`src/rtl/osc_meas_pkg.sv`:
```
// Shared definitions for the oscillator measurement core.
//  - state_t      : measurement FSM states
//  - CNT_W_DEF    : default cycle-counter / result width
//  - GATE_W_DEF   : default gate-length width
//  - SYNC_MIN/MAX : legal range of the REF_CLK synchroniser depth
package osc_meas_pkg;

   typedef enum logic [1:0] {
      IDLE  = 2'd0,
      ARM   = 2'd1,
      COUNT = 2'd2
   } state_t;

   localparam int CNT_W_DEF  = 24;
   localparam int GATE_W_DEF = 8;
   localparam int SYNC_MIN   = 2;
   localparam int SYNC_MAX   = 4;

endpackage

```
`src/rtl/ref_edge_sync.sv`:
```
// REF_CLK synchroniser and rising-edge detector, clocked by TEST_CLK.
// Ports:
//  TEST_CLK  in   sampling clock
//  OPB_RST   in   asynchronous, active-high reset
//  REF_CLK   in   asynchronous reference clock
//  ref_rise  out  one TEST_CLK-cycle pulse per synchronised REF_CLK rising edge
module ref_edge_sync
   import osc_meas_pkg::*;
#(
   parameter int SYNC_STAGES = 2
) (
   input  logic TEST_CLK,
   input  logic OPB_RST,
   input  logic REF_CLK,
   output logic ref_rise
);

   logic [SYNC_STAGES-1:0] sync;
   logic                   prev;

   always_ff @(posedge TEST_CLK or posedge OPB_RST) begin
      if (OPB_RST) begin
         sync <= '0;
         prev <= 1'b0;
      end else begin
         sync <= {sync[SYNC_STAGES-2:0], REF_CLK};
         prev <= sync[SYNC_STAGES-1];
      end
   end

   // prev is the edge register: high on the last sync stage, low one cycle behind.
   assign ref_rise = sync[SYNC_STAGES-1] & ~prev;

endmodule

```
`src/rtl/osc_freq_meter_core.sv`:
```
// Oscillator frequency meter core. Counts TEST_CLK cycles across a gate of
// N REF_CLK periods, single-shot or continuous, with saturation, limit check
// and a valid/ack result handshake.
// Ports:
//  TEST_CLK, OPB_RST       clock / async active-high reset
//  REF_CLK                 reference clock (synchronised internally)
//  start, abort            1-cycle command pulses
//  cfg_cont, cfg_gate      mode and gate length (0 means 1)
//  cfg_lo, cfg_hi          inclusive result limits
//  busy                    high in ARM or COUNT
//  result, result_valid    last gate count and its valid flag
//  result_ack              consume result
//  in_range, saturated     flags registered alongside result
//  overrun                 sticky: unacked result overwritten; cleared by start
module osc_freq_meter_core
   import osc_meas_pkg::*;
#(
   parameter int CNT_W       = CNT_W_DEF,
   parameter int GATE_W      = GATE_W_DEF,
   parameter int SYNC_STAGES = 2
) (
   input  logic              TEST_CLK,
   input  logic              OPB_RST,
   input  logic              REF_CLK,
   input  logic              start,
   input  logic              abort,
   input  logic              cfg_cont,
   input  logic [GATE_W-1:0] cfg_gate,
   input  logic [CNT_W-1:0]  cfg_lo,
   input  logic [CNT_W-1:0]  cfg_hi,
   output logic              busy,
   output logic [CNT_W-1:0]  result,
   output logic              result_valid,
   input  logic              result_ack,
   output logic              in_range,
   output logic              saturated,
   output logic              overrun
);

   localparam logic [CNT_W-1:0] CNT_MAX = '1;

   state_t             state, state_n;
   logic               ref_rise;
   logic               term;
   logic [CNT_W-1:0]   cnt;
   logic [GATE_W-1:0]  gate_left;
   logic               sh_cont;
   logic [GATE_W-1:0]  sh_gate;
   logic [CNT_W-1:0]   sh_lo, sh_hi;
   logic [CNT_W-1:0]   res_n;
   logic               sat_n;

   function automatic logic [GATE_W-1:0] gate_eff(input logic [GATE_W-1:0] g);
      return (g == '0) ? GATE_W'(1) : g;
   endfunction

   ref_edge_sync #(.SYNC_STAGES(SYNC_STAGES)) u_sync (
      .TEST_CLK (TEST_CLK),
      .OPB_RST  (OPB_RST),
      .REF_CLK  (REF_CLK),
      .ref_rise (ref_rise)
   );

   // The terminal cycle counts itself, hence cnt+1; clipped at all-ones.
   assign sat_n = (cnt == CNT_MAX);
   assign res_n = sat_n ? CNT_MAX : cnt + 1'b1;
   assign busy  = (state != IDLE);

   always_ff @(posedge TEST_CLK or posedge OPB_RST) begin
      if (OPB_RST) state <= IDLE;
      else         state <= state_n;
   end

   always_comb begin
      state_n = state;
      term    = 1'b0;
      case (state)
         IDLE:    if (start) state_n = ARM;
         ARM:     if (ref_rise) state_n = COUNT;
         COUNT:   if (ref_rise && gate_left == GATE_W'(1)) begin
                     term    = 1'b1;
                     state_n = sh_cont ? COUNT : IDLE;
                  end
         default: state_n = IDLE;
      endcase
      // abort wins over everything, including a terminal edge in the same cycle
      if (abort) begin
         state_n = IDLE;
         term    = 1'b0;
      end
   end

   always_ff @(posedge TEST_CLK or posedge OPB_RST) begin
      if (OPB_RST) begin
         cnt          <= '0;
         gate_left    <= '0;
         sh_cont      <= 1'b0;
         sh_gate      <= '0;
         sh_lo        <= '0;
         sh_hi        <= '0;
         result       <= '0;
         result_valid <= 1'b0;
         in_range     <= 1'b0;
         saturated    <= 1'b0;
         overrun      <= 1'b0;
      end else begin
         if (state == IDLE && start && !abort) begin
            sh_cont <= cfg_cont;
            sh_gate <= cfg_gate;
            sh_lo   <= cfg_lo;
            sh_hi   <= cfg_hi;
            overrun <= 1'b0;
         end

         if (state == ARM && ref_rise) begin
            cnt       <= '0;
            gate_left <= gate_eff(sh_gate);
         end else if (state == COUNT) begin
            if (term) begin
               // restart on the terminal edge itself so no cycle is lost between gates
               cnt <= '0;
               if (sh_cont) begin
                  sh_cont   <= cfg_cont;
                  sh_gate   <= cfg_gate;
                  sh_lo     <= cfg_lo;
                  sh_hi     <= cfg_hi;
                  gate_left <= gate_eff(cfg_gate);
               end
            end else begin
               if (!sat_n) cnt <= cnt + 1'b1;
               if (ref_rise) gate_left <= gate_left - 1'b1;
            end
         end

         if (term) begin
            result       <= res_n;
            saturated    <= sat_n;
            in_range     <= (res_n >= sh_lo) && (res_n <= sh_hi);
            result_valid <= 1'b1;
            if (result_valid && !result_ack) overrun <= 1'b1;
         end else if (result_ack) begin
            result_valid <= 1'b0;
         end
      end
   end

endmodule

```
`config.mk`:
```
export PLATFORM = asap7
export DESIGN_NAME = osc_freq_meter_core
export DESIGN_NICKNAME = d
export VERILOG_FILES = /design/src/rtl/osc_meas_pkg.sv /design/src/rtl/ref_edge_sync.sv /design/src/rtl/osc_freq_meter_core.sv
export SDC_FILE = /design/constraint.sdc
export NUM_CORES = 1
export LEC_CHECK = 0
export ABC_AREA = 1
export BUFFER_PORTS_ARGS = -buffer_cell BUFx2_ASAP7_75t_R
export CAP_MARGIN = 20
export CORE_MARGIN = 1
export CORE_UTILIZATION = 45
export CORNER = BC
export CTS_CLUSTER_DIAMETER = 8
export DETAILED_ROUTE_END_ITERATION = 12
export PLACE_DENSITY = 0.73
export SLEW_MARGIN = 20
export SYNTH_ARGS = -nofsm -noshare
export SYNTH_HDL_FRONTEND = slang
export SYNTH_SLANG_ARGS = --single-unit
```
`constraint.sdc`:
```
# times in ps, capacitances in fF
create_clock -name TEST_CLK -period 549 [get_ports TEST_CLK]
set_input_delay 109.8 -clock TEST_CLK [delete_from_list [all_inputs] [get_ports TEST_CLK]]
set_output_delay 109.8 -clock TEST_CLK [all_outputs]
set_load 2 [all_outputs]
```
==> results.tsv, run 1 <==
stage	metric	value	unit
outcome	status	finished clean	
logic_synthesis	synth_area	115	um^2
placement	dpl.hpwl	1.76	mm
timing	fin_tns_setup	0	ps
timing	max-slew-margin-rel	59.5	%
clock_network	htree_levels	4	
grt	grt_max_degree	51	
worst_hold_path	hp-class	reg2reg	
worst_hold_path	holdPathEnd	u_sync.sync[1]	
clock_network	clock_latency	63	ps
timing	fin_crit_sh	73.8	%
timing	worst_slew_pin_slew	130	ps
clock_network	cts_tree	built	
logic_synthesis	ys_seq_area_share	40.1	%
setup_path	rr_worst_depth	10	
drt	ant_nets	0	
grt	grt_first_pass_wirelength	3.56	mm
worst_hold_path	hp-start	u_sync.sync[0]	
logic_synthesis	syn_area_per_cell	0.135	um^2
die	num_io_pins	92	
run	maxCapViolCount	0	
setup_path	cp_max_fo	21	
layout	nets	1129	
setup_path	crit_chain	NOR2x2 > NAND2x2 > NOR2x2 > NAND3x2 > INVx3 > AO21x1 > INVx3 > AND2x2 > INVx2 > OAI22x1	
timing	finalHoldViolCount	0	
timing	rsz0062_at_grt	no	
clock_network	post_cts_resized	0	
clock_network	ctsHoldBuffers	0	
clock_network	cts_sinks	122	
timing	clock.fmax	2.47	GHz
grt	grt_util_all_layers	8.59	%
layout	final_cell_mix	NOR2x1, INVx1, DFFASRHQNx1, TIEHIx1, BUFx2	
timing	fin_worst_skew	4.57	ps
die	die_y	18.0	um
drt	viasPerCell	6.61	
drt	drt_iter0_drc	118	
placement	port_buffers	91	
timing	finalSetupViolCount	0	
clock_network	clk_path_buf_depth	2	
logic_synthesis	async_reset_ff_share	100	%
grt	overflow	0	
layout	layout_commonest_cell	NOR2x1	
setup_path	rr_startpoint	cnt[0]	
drt	avgRoutedWirePerCell	1.88	um
layout	fill_cells	1325	
setup_path	crit_path_start_kind	flip-flop	
timing	fin_crit	405	ps
logic_synthesis	synth_seq_cells	122	
setup_path	critPathRequiredTime	594	ps
logic_synthesis	synth_warnings	1	
timing	slew_viol_final	0	
clock_network	post-cts-setup-buffer-count	0	
setup_path	critPathKind	reg2reg	
drt	vias	7896	
placement	gp_congestion	0.581	
power_and_ir_drop	combPwrFrac	43.1	%
power_and_ir_drop	switching_share	39.5	%
placement	dpl.cell_count	1163	
layout	fin_util	54.0	%
power_and_ir_drop	p_clk_share	22.4	%
logic_synthesis	syn-instance-count	855	
drt	remaining_drc_errors	0	
power_and_ir_drop	power_switching	0.655	mW
clock_network	cts_root_buffer	BUFx4	
clock_network	path_clk_slew	13	ps
setup_path	crit_slowest_cell	NAND3x2	
power_and_ir_drop	intPower	1.00	mW
setup_path	ff2ff_setup_slack	144	ps
setup_path	r2r-end	cnt[14]	
drt	wirelength	2.24	mm
worst_hold_path	hold_depth	1	
die	rows	58	
layout	final_cell_count_no_fill	1195	
logic_synthesis	synth_cell_types	40	
die	dieArea	324	um^2
power_and_ir_drop	ir_drop	3000	uV
layout	drive_above_1_share	21.7	%
die	die_w	18.0	um
clock_network	cts_inserted_buffers	17	
grt	grt_pass1_vias	7201	
die	core	249	um^2
die	start_util	46.2	%
power_and_ir_drop	power.leakage	70.7	nW
setup_path	arrival	451	ps
timing	fin_hold_ws	31.0	ps
power_and_ir_drop	seqPwrFrac	34.5	%
setup_path	crit_path_end_kind	flip-flop	
logic_synthesis	synthFlopType	DFFASRHQNx1	
power_and_ir_drop	pwr_density_cell	12300	nW/um^2
layout	antennaDiodeCount	0	
setup_path	slowest_delay	54	ps
layout	area_growth	16.8	%
drt	drtPass1Iterations	4	
## through the flow
step / instance area [um^2] / setup slack (ps) / power, mW
floorplan: 121 / 213 / 1.22
global placement: 129 / 123 / 1.28
detailed placement: 130 / 120 / 1.29
CTS: 135 / 151 / 1.66
global route: 135 / 129 / 1.71
finish: 135 / 144 / 1.66
## power by group through the flow
| stage | clock, mW | sequential (mW) | combinational, mW |
|---|---|---|---|
| floorplan | 0 | 0.554 | 0.664 |
| global placement | 0 | 0.576 | 0.704 |
| detailed placement | 0 | 0.576 | 0.713 |
| CTS | 0.375 | 0.572 | 0.716 |
| global route | 0.387 | 0.580 | 0.747 |
| finish | 0.372 | 0.572 | 0.715 |
## layout make-up
| type | instances | area (um^2) | share of cell area, % |
|---|---|---|---|
| clock buffers | 23 | 4.32 | 3.21 |
| well taps | 116 | 3.38 | 2.51 |
| repair buffers | 97 | 7.68 | 5.71 |
| clock inverters | 9 | 0.758 | 0.563 |
| inverters | 126 | 5.61 | 4.17 |
| flip-flops and latches | 122 | 46.2 | 34.4 |
| tie cells | 122 | 5.34 | 3.96 |
| multi-input cells | 580 | 61.3 | 45.5 |
## how the worst max path moves through the flow
| stage | from | to | slack [ps] | cells past startpoint |
|---|---|---|---|---|
| after detailed placement | abort | cnt[20] | 120 | 11 |
| after CTS | cnt[0] | cnt[14] | 151 | 10 |
| after floorplan | OPB_RST | cnt[0] | 213 | 1 |
| after global routing | cnt[0] | cnt[20] | 129 | 10 |
| after global placement | abort | cnt[16] | 123 | 11 |
| final | cnt[0] | cnt[14] | 144 | 10 |
## worst max-delay path, delay by kind of cell (launching register included)
kind	cells	cell delay [ps]
AO/OA/AOI/OAI	2	62
buffers and inverters	3	94
flip-flops	1	54
AND/OR/NAND/NOR	5	163
## per-layer routing
layer  track usage (%)  routed length (um)  vias up
M2                21.0                 916     4365
M6                   0                   0        0
M1                   -                   -     3068
M5                2.61                  71        0
M3                16.4                1080      382
M7                   0                   0        -
M4                2.30                 173       81
## flip-flops by register name (all words and copies together) (netlist names)
name,cells
in_range,1
sh_cont,1
saturated,1
state,2
result_valid,1
u_sync.prev,1
sh_gate,8
u_sync.sync,2
result,24
cnt,24
sh_hi,24
overrun,1
sh_lo,24
gate_left,8
## cells by family after synthesis
family,share of synthesized area [%]
compound gates,21.0
other cells,0.0380
simple gates,25.5
buf+inv,6.73
fa+ha+maj,1.02
xor+xnor,5.58
flops,40.1
## synthesized netlist by cell type, drive strengths merged (2+ instances only)
cell	instances	share of area (%)
NAND2	90	7.2
OAI22	16	2.0
XOR2	23	3.2
AOI22	7	0.89
NOR3	6	0.84
AOI21	32	3.2
OA211	3	0.30
OR2	3	0.23
MAJ	9	1.0
NOR2	147	11
DFFASRHQN	122	40
AO32	7	0.71
NAND3	13	1.9
OA22	3	0.38
AND3	24	1.8
AND2	20	1.5
AO22	9	1.0
AND5	3	0.30
AOI211	3	0.46
BUF	26	1.9
OAI21	38	3.8
AO21	90	6.8
OA21	11	0.97
XNOR2	17	2.4
OR3	2	0.15
INV	126	4.8
Power figures use the tool's default switching activity.
==> inputs of run 2 (changes only) <==
Clock period 549 ps to 410 ps, I/O delays scaled along.
==> run 2 against run 1 <==
Compared with the run above:
- combinational power grew 34%
- worst setup slack lost 120 ps
- non-clock buffer count grew 5
- sequential cell count is the same
- design area grew 0.36%
- highest routed layer unchanged
- global-route usage grew 0.23 points
- sequential power grew 34%
- wire length grew 1.7%
- worst hold slack lost 14 ps
==> results.tsv, run 2 (synthesis gave the netlist of run 1 again) <==
stage	metric	value	unit
setup_path	crit_path_end_kind	flip-flop	
placement	gp_congestion	0.580	
drt	ant_nets	0	
drt	vias	7876	
placement	placed_cell_area	130	um^2
grt	grt_util_all_layers	8.82	%
layout	design_area	135	um^2
clock_network	post_cts_resized	0	
die	rows	58	
grt	grt_pass1_vias	7479	
die	num_io_pins	92	
drt	remaining_drc_errors	0	
setup_path	arrival	436	ps
drt	viasPerCell	6.56	
setup_path	cp_max_fo	16	
power_and_ir_drop	power_switching	0.903	mW
setup_path	critPathKind	reg2reg	
power_and_ir_drop	pwr_density_cell	16500	nW/um^2
timing	finalHoldViolCount	0	
clock_network	cts_inserted_buffers	17	
layout	area_growth	17.2	%
clock_network	ctsHoldBuffers	0	
setup_path	crit_chain	NOR2x2 > NAND2x2 > NOR2x2 > NAND3x2 > INVx3 > AO21x1 > INVx3 > AND2x2 > INVx2 > OAI22x1	
power_and_ir_drop	p_clk_share	22.7	%
drt	avgRoutedWirePerCell	1.90	um
die	die_y	18.0	um
die	die_w	18.0	um
timing	fin_crit_sh	95.1	%
layout	antennaDiodeCount	0	
layout	final_cell_count_no_fill	1200	
grt	grt_max_degree	53	
die	dieArea	324	um^2
drt	wirelength	2.28	mm
run	maxCapViolCount	0	
timing	clock.fmax	2.57	GHz
outcome	status	finished clean	
power_and_ir_drop	power	2.23	mW
power_and_ir_drop	switching_share	40.5	%
setup_path	rr_startpoint	cnt[0]	
drt	drt_iter0_drc	199	
clock_network	clock_latency	62	ps
layout	drive_above_1_share	22.0	%
layout	fin_util	54.1	%
layout	layout_commonest_cell	NOR2x1	
clock_network	cts_sinks	122	
placement	dpl.cell_count	1168	
power_and_ir_drop	combPwrFrac	42.9	%
timing	fin_worst_skew	5.08	ps
setup_path	critPathRequiredTime	456	ps
setup_path	crit_family	simple AND/OR/NAND/NOR gates	
clock_network	path_clk_slew	14	ps
power_and_ir_drop	seqPwrFrac	34.4	%
clock_network	cts_tree	built	
grt	overflow	0	
worst_hold_path	hp-start	REF_CLK	
clock_network	cts_root_buffer	BUFx4	
placement	dpl.hpwl	1.77	mm
timing	max-slew-margin-rel	58.5	%
clock_network	htree_levels	4	
timing	slew_viol_final	0	
timing	worst_slew_pin_slew	133	ps
timing	rsz0062_at_grt	no	
timing	fin_tns_setup	0	ps
power_and_ir_drop	intPower	1.33	mW
worst_hold_path	hp-class	in2reg	
drt	drtPass1Iterations	3	
setup_path	path_buf_inv	3	
setup_path	crit_slowest_cell	DFFASRHQNx1	
layout	nets	1134	
setup_path	crit_path_start_kind	flip-flop	
die	core	249	um^2
die	start_util	46.2	%
grt	grt_first_pass_wirelength	3.71	mm
clock_network	post-cts-setup-buffer-count	0	
setup_path	critPathLaunch	cnt[0]	
setup_path	slowest_delay	55	ps
placement	port_buffers	91	
layout	fill_cells	1345	
timing	fin_crit	390	ps
clock_network	clk_path_buf_depth	2	
timing	finalSetupViolCount	0	
power_and_ir_drop	power.leakage	70.9	nW
layout	final_cell_mix	NOR2x1, INVx1, DFFASRHQNx1, TIEHIx1, BUFx2	
power_and_ir_drop	ir_drop	4850	uV
-- run 2: final timing paths --
kind	endpoint	slack (ps)	cells past startpoint
max	cnt[1]	20	10
min reg2reg	u_sync.sync[1]	32	1
max reg2reg	cnt[1]	20	10
min	u_sync.sync[0]	17	1
min in group asynchronous	sh_hi[18]	28	2
max in group asynchronous	sh_lo[7]	287	3
-- run 2: power groups by stage --
stage                     Clock (mW)  Combinational, mW  Sequential (mW)
after floorplan                    0              0.890            0.742
after detailed placement           0              0.953            0.774
after CTS                      0.511              0.957            0.768
final                          0.507              0.957            0.767
after global routing           0.527               1.00            0.779
after global placement             0              0.942            0.773
-- run 2: cell type report --
cell class	count	area, um^2	area share (%)
Tie cell	122	5.34	3.95
Sequential cell	122	46.2	34.2
Multi-Input combinational cell	580	61.3	45.3
Clock buffer	19	3.83	2.84
Inverter	126	5.61	4.16
Clock inverter	13	1.69	1.25
Timing Repair Buffer	102	7.71	5.71
Tap cell	116	3.38	2.50
-- run 2: stage by stage --
step / setup slack (ps) / hold WS [ps]
5_1_grt: 3.75 / 13.6
3_5_place_dp: 28.3 / 31.6
3_3_place_gp: 36.1 / 31.0
4_1_cts: 27.5 / 15.9
6_report: 20.2 / 17.4
2_1_floorplan: 102 / 30.8
-- run 2: metal layers --
metal  wire length [um]  GRT usage, %  vias to the layer above
M7                    0             0                        -
M6                    0             0                        0
M5                   64          2.20                        0
M4                  211          2.39                       71
M3                 1110          17.4                      441
M2                  895          21.3                     4286
M1                    -             -                     3078
